File: config.mk
export PLATFORM = ihp-sg13g2
export DESIGN_NAME = pwm
export DESIGN_NICKNAME = d
export VERILOG_FILES = /design/src/rtl/pwm.sv
export SDC_FILE = /design/constraint.sdc
export NUM_CORES = 1
export LEC_CHECK = 0
export BUFFER_PORTS_ARGS = -buffer_cell sg13g2_buf_2
export CAP_MARGIN = 10
export CORE_ASPECT_RATIO = 0.9
export CORE_MARGIN = 30
export CORE_UTILIZATION = 25
export DETAILED_ROUTE_END_ITERATION = 12
export SLEW_MARGIN = 10
export SYNTH_ARGS = -nofsm -noshare
export SYNTH_HDL_FRONTEND = slang
export SYNTH_SLANG_ARGS = --single-unit
export TNS_END_PERCENT = 100
File: constraint.sdc
create_clock -name clk -period 1.2 [get_ports clk]
set_clock_uncertainty 0.15 [all_clocks]
set_input_delay 0.06 -clock clk [delete_from_list [all_inputs] [get_ports clk]]
set_output_delay 0.06 -clock clk [all_outputs]
set_load 0.03 [all_outputs]
File: src/rtl/pwm.sv
// ============================================================================
// Module   : pwm
// Function : Free-running PWM generator, period 2**CNT_WIDTH clocks, duty
//            latched at period boundaries. Define PWM_PERIOD_PULSE_EN to add
//            the period_start output.
// Revision : 1.0 - initial release
// ============================================================================
`default_nettype none

module pwm #(
  parameter int CNT_WIDTH = 7
) (
  input  logic       clk,
  input  logic       reset,
  input  logic [7:0] duty_cycle,
  output logic       pwm_out
`ifdef PWM_PERIOD_PULSE_EN
  ,
  output logic       period_start
`endif
);

  localparam int                   CMP_W   = (CNT_WIDTH > 8) ? CNT_WIDTH : 8;
  localparam logic [CNT_WIDTH-1:0] CNT_MAX = '1;

  logic [CNT_WIDTH-1:0] counter;
  logic [7:0]           duty_active;
  logic [CMP_W-1:0]     cnt_ext;
  logic [CMP_W-1:0]     duty_ext;
  logic                 pwm_next;

  // Zero-extended unsigned compare; duties at or above the period saturate high.
  assign cnt_ext  = CMP_W'(counter);
  assign duty_ext = CMP_W'(duty_active);
  assign pwm_next = (cnt_ext < duty_ext);

  always_ff @(posedge clk) begin
    if (!reset) begin
      counter     <= '0;
      pwm_out     <= 1'b0;
      duty_active <= duty_cycle;
    end else begin
      counter <= counter + 1'b1;
      pwm_out <= pwm_next;
      if (counter == CNT_MAX) begin
        duty_active <= duty_cycle;
      end
    end
  end

`ifdef PWM_PERIOD_PULSE_EN
  // Marks the cycle in which pwm_out shows the first sample of a period.
  always_ff @(posedge clk) begin
    if (!reset) begin
      period_start <= 1'b0;
    end else begin
      period_start <= (counter == '0);
    end
  end
`endif

endmodule

`default_nettype wire

Word level (Yosys, flattened, before mapping). Cells that the tools add are included.

Input bits: 10. Word-level logic and storage cells: 9. Bits in registers: 16. Output and inout bits: 1.

Add/sub/neg operators: 1. $lt $le $gt $ge: 1. Equal/unequal tests: 2. Mux-type cells: 2.

Operators with widths (number): $mux W8 (2); $lt A7 B8 Y1 (1); $add A7 B1 Y7 const B (1); $eq A7 B7 Y1 const B (1); $ne A2 B1 Y1 const B (1).

Depth between registers and ports, before layout. Gate-level depths: netlist of the first run.

Word-level depth: 3. Depth in mapped cells: 5. Gate-level depth less buffers: 4.

Worst setup path before layout of the first run. Ideal clock, no wire load.

Kind: register to register. Start: register counter[1]. End: register duty_active[4]. Slack: -4 ps. Stages on the path, launching flop included: 6. Buffers on the path: 1. Period minus slack after synthesis: 1204 ps. Arrival time: 932 ps. Cell sequence: dfrbpq_1 -> and4_1 -> nand3_1 -> o21ai_1 -> buf_4 -> mux2_1.

Word-level cells in the longest chain between the ends: 2.

RTL lines: start: declaration (RTL line 26) `logic [CNT_WIDTH-1:0] counter;`; start signal: assignment (RTL line 43) `counter <= counter + 1'b1;`; $eq A7 B7 Y1 (RTL line 45) `if (counter == CNT_MAX) begin`; $ne A2 B1 Y1 (no line); end signal: assignment (RTL line 41) `duty_active <= duty_cycle;`; end signal: assignment (RTL line 46) `duty_active <= duty_cycle;`; end: declaration (RTL line 27) `logic [7:0] duty_active;`.

No other way between the ends. A chain may end at the register's enable or synchronous reset.

Worst setup path after layout of the first run.
Start: register counter[3]. End: register duty_active[1].

The elaborated chain is that of the path after synthesis.

==> results.yml, run 1 <==
run_status:
  outcome: "finished clean"
logic_synthesis:
  yosysWarnings: 1
  syn_avg_cell_area_um2: 19.6
  ys_seq_area_share_pct: 57.1
  yosys.cell_types.count: 20
  netlist_area_um2: 1370
  synthCells: 70
  synth-seq-cells: 16
cts:
  clk_pin_slew_ps: 30
  cts_tree: "built"
  htreeDepth: 2
  cts_root_buf: "buf_4"
  cts_buffer_depth: 2
  cts_buffers: 5
  clock_sinks: 16
  clk_latency_ps: 180
die:
  initial_core_util_pct: 25.9
  io_pins: 11
  fp.dieH_um: 130
  core_area_um2: 5290
  die_area_um2: 18000
  rows: 18
  tapCellCount: 0
  die_width_um: 138
power:
  cellPowerDensity_nw_per_um2: 618
  p_leak_nw: 224
  irDropWorstVdd_uv: 4740
routing:
  drc: 0
  vias: 549
  wl_metal2_um: 1140
  routed_wl_um: 2100
  first_pass_iters: 2
  ant_nets: 0
  drt_iter0_markers: 10
  wl_per_cell_um: 18.1
  metal4RoutedLength_um: 13
  wl_metal3_um: 951
  routed_via_density: 4.73
placed_design:
  place.gp.congestion: 0.481
  portBuffers: 10
  dp_hpwl_um: 1650
  dpl-instance-area_um2: 1630
sta:
  rsz0062_at_grt: "yes"
  slew_headroom_pct: 94.2
  tns_ps: 0
  fmaxAchievable_ghz: 0.873
  finalSetupViolCount: 0
  drv_fanout: 0
  report.final.slew_viol_count: 0
  post-route-min-period_ps: 1150
  finalHoldViolCount: 0
  finalCritPeriodShare_pct: 95.5
  worst_slew_pin_slew_ps: 146
worst_setup_path:
  reg2reg_slack_ps: 50
  critPathMaxFanout: 8
  crit_required_ps: 1110
  cp-start-kind: "flop"
  crit_arrival_ps: 1060
  cp-end-kind: "flop"
  criticalPathCategory: "reg2reg"
final_layout:
  nNetsFinal: 128
  insertedDiodeCount: 0
  drive_gt1_share_pct: 13.8
  fin_area_um2: 1850
  areaGrowthSynthToFinish_pct: 34.9
global_routing:
  grt_pass1_wl_um: 3400
  grt.total_usage_pct: 1.77
  grt_pass1_vias: 581
  grt_overflow: 0
  antenna_found_initial: 0
  grt_max_degree: 9
job:
  cap_violations: 0
worst_hold_path:
  hp-class: "reg2reg"
[cell families (layout without fill, tap and decap cells)]
logic type             count (synthesis)  in the layout  share of synthesized area (%)
buffers and inverters                  4             35                           2.25
AND/OR/NAND/NOR                       28             28                           18.1
multiplexers                           8              8                           10.6
other                                  1             16                          0.529
AO/OA/AOI/OAI                          7              7                           5.02
XOR/XNOR                               6              6                           6.35
flip-flops                            16             16                           57.1
[Yosys cell counts]
cell type  instances  area [µm²]
buf_4              1        14.5
nor4_1             1        10.9
dfrbpq_1          16         784
and4_1             1        14.5
tiehi              1        7.26
o21ai_1            3        27.2
nand2b_1           6        54.4
inv_1              3        16.3
a21oi_1            2        18.1
nand3_1            2        18.1
xor2_1             3        43.5
mux2_1             8         145
nand2_1            2        14.5
nand3b_1           1        12.7
nor3_1             1        9.07
nor2_1             7        50.8
a21o_1             1        12.7
nor2b_1            7        63.5
xnor2_1            3        43.5
a22oi_1            1        10.8
[metal layers]
layer / part of all wire (%) / vias up / track usage, %
Metal1: - / 323 / -
Metal2: 54 / 222 / 4.15
Metal3: 45 / 4 / 3.05
Metal4: 0.62 / 0 / 0
Metal5: 0 / - / 0
[state kept, by name, indices dropped and copies added, names as in the netlist]
name / cells
duty_active: 8
counter: 7
pwm_out: 1
[what timing repair did]
item | 4_1_cts | 5_1_grt
setup buffers | 0 | 0
hold buffers | 9 | 0
resized for setup | 0 | 0
endpoints found under the setup margin | 0 | 8
endpoints found under the hold margin | 9 | 0
[worst max-delay path: stages, from the launching register on]
cell      delay [ps]
dfrbpq_1         180
and4_1           170
nand3_1           90
o21ai_1          160
buf_8            130
mux2_1           150
[layout make-up]
type	count	area, µm²
tie cells	16	116
clock buffers	5	72.6
flip-flops and latches	16	784
multi-input cells	49	550
repair buffers	27	312
fillers	349	3440
inverters	3	16.3
[worst paths after layout]
kind / start / to / cells after the start
worst min register to register: duty_active[0] / duty_active[0] / 1
worst max-delay path: counter[3] / duty_active[1] / 5
worst max register to register: counter[3] / duty_active[1] / 5
worst min-delay path: duty_active[0] / duty_active[0] / 1
[metrics by stage]
| step | setup WS, ps | utilization (%) | hold slack, ps | std cells | power, mW |
|---|---|---|---|---|---|
| 3_3_place_gp | 43.5 | 30.8 | 99.2 | 102 | 0.865 |
| 5_1_grt | -31.1 | 35.0 | 185 | 116 | 1.18 |
| 4_1_cts | 31.0 | 35.0 | 176 | 116 | 1.15 |
| 6_report | 54.5 | 35.0 | 171 | 116 | 1.14 |
| 2_1_floorplan | 12.7 | - | 39.2 | 85 | 0.837 |
| 3_5_place_dp | 52.0 | 30.8 | 101 | 102 | 0.869 |
[report_power, final]
part           internal [mW]  switching, mW
sequential             0.755         0.0140
clock                  0.152          0.112
combinational         0.0694         0.0409
[layout by cell type (no fill, tap or decap), types with 2 or more instances in the layout]
| cell | Yosys | final |
|---|---|---|
| nand2b_1 | 6 | 6 |
| buf_1 | 0 | 7 |
| a21oi_1 | 2 | 2 |
| xor2_1 | 3 | 3 |
| nor2_1 | 7 | 7 |
| o21ai_1 | 3 | 3 |
| buf_2 | 0 | 10 |
| dfrbpq_1 | 16 | 16 |
| nand2_1 | 2 | 2 |
| nor2b_1 | 7 | 7 |
| tiehi | 1 | 16 |
| dlygate4sd3_1 | 0 | 9 |
| buf_4 | 1 | 5 |
| mux2_1 | 8 | 8 |
| inv_1 | 3 | 3 |
| xnor2_1 | 3 | 3 |
| nand3_1 | 2 | 2 |
Note: power is estimated with default switching activity, not from simulation.
==> run 2, diff against run 1 <==
RECOVER_POWER = 100   (was not set)
==> results.yml, run 2 (synthesis results as in run 1) <==
final_layout:
  nNetsFinal: 128
  largest_register_ffs: 8
  fill_cells: 350
  top_register: "duty_active"
  drive_gt1_share_pct: 12.1
  insertedDiodeCount: 0
  areaGrowthSynthToFinish_pct: 34.7
  final_cell_mix: "dfrbpq_1, tiehi, dlygate4sd3_1, buf_1"
  largestRegisters: "duty_active (8), counter (7), pwm_out (1)"
sta:
  post-route-min-period_ps: 1150
  report.final.slew_viol_count: 0
  worst_slew_pin_slew_ps: 146
  slew_headroom_pct: 94.2
  finalCritPeriodShare_pct: 95.5
  fin_hold_ws_ps: 171
  fmaxAchievable_ghz: 0.873
  finalSetupViolCount: 0
  drv_fanout: 0
  fin_ws_ps: 54.5
  finalHoldViolCount: 0
  tns_ps: 0
  rsz0062_at_grt: "yes"
power:
  cellPowerDensity_nw_per_um2: 619
  irDropWorstVdd_uv: 4740
  p_leak_nw: 224
routing:
  vias: 547
  first_pass_iters: 2
  wl_per_cell_um: 18.1
  routed_via_density: 4.72
  routed_wl_um: 2100
  drt_iter0_markers: 10
  ant_nets: 0
  drc: 0
worst_setup_path:
  slowest_stage: "dfrbpq_1"
  r2r_start: "counter[3]"
  path_delay_family: "simple AND/OR/NAND/NOR gates"
  crit_required_ps: 1110
  slowest_delay_ps: 180
  cp-start-kind: "flop"
  critPathMaxFanout: 8
  crit_arrival_ps: 1060
  crit_buf_inv: 1
  crit_path_cell_trace: "and4_1 > nand3_1 > o21ai_1 > buf_8 > mux2_1"
  cp-end-kind: "flop"
  setup.worst_path.start: "counter[3]"
  criticalPathCategory: "reg2reg"
worst_hold_path:
  min_from: "duty_active[0]"
  hp-class: "reg2reg"
die:
  die_width_um: 138
  rows: 18
  core_area_um2: 5290
  tapCellCount: 0
  initial_core_util_pct: 25.9
  fp.dieH_um: 130
  die_area_um2: 18000
  io_pins: 11
run_status:
  outcome: "finished clean"
placed_design:
  pre_cts_ws_ps: 52.0
  dp_hpwl_um: 1650
  portBuffers: 10
  place.gp.congestion: 0.481
global_routing:
  grt_pass1_wl_um: 3400
  grt_max_degree: 9
  antenna_found_initial: 0
  grt.total_usage_pct: 1.77
  grt_pass1_vias: 581
  grt_overflow: 0
cts:
  clock_sinks: 16
  cts_setup_buffers: 0
  cts_buffer_depth: 2
  clk_latency_ps: 180
  cts_buffers: 5
  cts_root_buf: "buf_4"
  cts_tree: "built"
  clk_pin_slew_ps: 30
  htreeDepth: 2
job:
  cap_violations: 0
[run 2: cell types whose count changed in the layout (fill, tap and decap cells not counted)]
cell   delta
buf_2     -2
buf_1     +2
[run 2: area by class of cell]
cell class                      instances  area [µm²]  share of cell area, %
Clock buffer                            5        72.6                   3.93
Inverter                                3        16.3                  0.884
Multi-Input combinational cell         49         550                   29.8
Sequential cell                        16         784                   42.4
Tie cell                               16         116                   6.29
Timing Repair Buffer                   27         308                   16.7
[run 2: final timing paths]
check                   end  slack, ps  depth (start not counted)
max          duty_active[1]         50                          5
min          duty_active[0]        170                          1
max reg2reg  duty_active[1]         50                          5
min reg2reg  duty_active[0]        170                          1
[run 2: worst register-to-register path: stages (launching register included)]
cell	delay, ps
dfrbpq_1	180
and4_1	170
nand3_1	90
o21ai_1	160
buf_8	130
mux2_1	160
[run 2: stage by stage]
step / instance area, µm² / cells / total power [mW] / util, %
CTS: 1850 / 116 / 1.15 / 35.0
finish: 1850 / 116 / 1.14 / 34.9
global placement: 1630 / 102 / 0.865 / 30.8
floorplan: 1480 / 85 / 0.837 / -
detailed placement: 1630 / 102 / 0.869 / 30.8
global route: 1850 / 116 / 1.18 / 34.9
[run 2: where the power goes]
| part | switching (mW) | internal (mW) |
|---|---|---|
| Clock | 0.112 | 0.152 |
| Sequential | 0.0139 | 0.755 |
| Combinational | 0.0408 | 0.0685 |
| Total | 0.166 | 0.976 |
[run 2: timing repair]
| item | 4_1_cts | 5_1_grt |
|---|---|---|
| endpoints found under the setup margin | 0 | 8 |
| gates resized for setup | 0 | 0 |
| hold buffers | 9 | 0 |
| endpoints found under the hold margin | 9 | 0 |
[run 2: routing by layer]
| metal | part of all wire, % | GRT usage, % | wire, µm | up-vias |
|---|---|---|---|---|
| Metal2 | 54 | 4.15 | 1140 | 220 |
| Metal5 | 0 | 0 | 0 | - |
| Metal3 | 45 | 3.05 | 949 | 4 |
| Metal4 | 0.62 | 0 | 13 | 0 |
| Metal1 | - | - | - | 323 |
==> run 3, diff against run 2 <==
BUFFER_PORTS_ARGS = -buffer_cell sg13g2_buf_4   (was -buffer_cell sg13g2_buf_2)
==> results.yml, run 3 (synthesis results as in run 1) <==
run_status:
  outcome: "finished clean"
worst_setup_path:
  crit_arrival_ps: 1070
  cp-start-kind: "flop"
  criticalPathCategory: "reg2reg"
  crit_required_ps: 1110
  reg2reg_slack_ps: 40
  cp-end-kind: "flop"
  critPathMaxFanout: 8
placed_design:
  portBuffers: 10
  place.gp.congestion: 0.480
  dp_hpwl_um: 1650
  pre_cts_ws_ps: 48.4
job:
  cap_violations: 0
final_layout:
  fin_util_pct: 36.0
  top_register: "duty_active"
  fill_cells: 344
  largestRegisters: "duty_active (8), counter (7), pwm_out (1)"
  final_cell_mix: "dfrbpq_1, tiehi, buf_4"
  insertedDiodeCount: 0
  largest_register_ffs: 8
  drive_gt1_share_pct: 12.0
  nNetsFinal: 129
  areaGrowthSynthToFinish_pct: 38.9
sta:
  post-route-min-period_ps: 1160
  rsz0062_at_grt: "yes"
  fin_ws_ps: 37.2
  finalSetupViolCount: 0
  tns_ps: 0
  report.final.slew_viol_count: 0
  worst_slew_pin_slew_ps: 146
  slew_headroom_pct: 94.2
  fin_hold_ws_ps: 176
  finalHoldViolCount: 0
  drv_fanout: 0
  finalCritPeriodShare_pct: 96.9
  fmaxAchievable_ghz: 0.860
routing:
  drt_iter0_markers: 10
  drc: 0
  ant_nets: 0
  first_pass_iters: 4
  routed_wl_um: 2070
  wl_per_cell_um: 17.7
  routed_via_density: 4.60
  vias: 538
power:
  power.total_mw: 1.15
  clkPwrFrac_pct: 22.9
  power.internal_uw: 982
  power_frac_seq_pct: 67.0
  p_switching_uw: 165
  p_comb_share_pct: 10.1
  cellPowerDensity_nw_per_um2: 603
  swShare_pct: 14.4
  p_leak_nw: 222
  irDropWorstVdd_uv: 3770
cts:
  clk_latency_ps: 180
  clk_pin_slew_ps: 30
  cts_tree: "built"
  cts_resized: 0
  cts_buffer_depth: 2
  cts_buffers: 5
  clock_sinks: 16
  cts_root_buf: "buf_4"
  htreeDepth: 2
global_routing:
  grt.total_usage_pct: 1.85
  grt_overflow: 0
  antenna_found_initial: 0
  grt_max_degree: 9
  grt_pass1_vias: 627
  grt_pass1_wl_um: 3610
die:
  tapCellCount: 0
  die_width_um: 138
  initial_core_util_pct: 25.9
  fp.dieH_um: 130
  die_area_um2: 18000
  core_area_um2: 5290
  io_pins: 11
  rows: 18
worst_hold_path:
  hp-class: "reg2reg"
## run 3: per-stage QoR
| stage | cell area, µm² | std cells |
|---|---|---|
| global placement | 1690 | 102 |
| global route | 1910 | 117 |
| floorplan | 1480 | 85 |
| CTS | 1910 | 116 |
| finish | 1910 | 117 |
| detailed placement | 1690 | 102 |
## run 3: final cells by class
| cell class | count | area, µm² | area share [%] |
|---|---|---|---|
| Sequential cell | 16 | 784 | 41.1 |
| Multi-Input combinational cell | 49 | 550 | 28.9 |
| Timing Repair Buffer | 28 | 367 | 19.2 |
| Tie cell | 16 | 116 | 6.10 |
| Clock buffer | 5 | 72.6 | 3.81 |
| Inverter | 3 | 16.3 | 0.857 |
## run 3: final timing paths
| path | start | end | cells past startpoint |
|---|---|---|---|
| worst max register to register | counter[0] | duty_active[0] | 5 |
| worst min-delay path | duty_active[1] | duty_active[1] | 1 |
| worst min register to register | duty_active[1] | duty_active[1] | 1 |
| worst max-delay path | counter[0] | duty_active[0] | 5 |
## run 3: repair_timing
action / 4_1_cts / 5_1_grt
endpoints found under the setup margin: 0 / 8
hold buffers: 9 / 0
setup buffers: 0 / 1
hold endpoints to repair: 9 / 0
## run 3: routing by layer
metal	global-route usage (%)	routed length [µm]	vias up
Metal5	0	0	-
Metal4	0	18	0
Metal3	3.17	924	4
Metal2	4.37	1130	205
Metal1	-	-	329
## run 3: power groups by stage
stage                     sequential (mW)  combinational, mW  clock (mW)
final                               0.769              0.116       0.263
after global routing                0.772              0.127       0.296
after CTS                           0.770              0.118       0.274
after detailed placement            0.777             0.0989           0
after global placement              0.776             0.0971           0
after floorplan                     0.778             0.0594           0
## run 3: worst max-delay path: stages (launching register included)
cell and delay (ps):
dfrbpq_1 180, and4_1 170, nand3_1 90, o21ai_1 170, buf_8 130, mux2_1 160
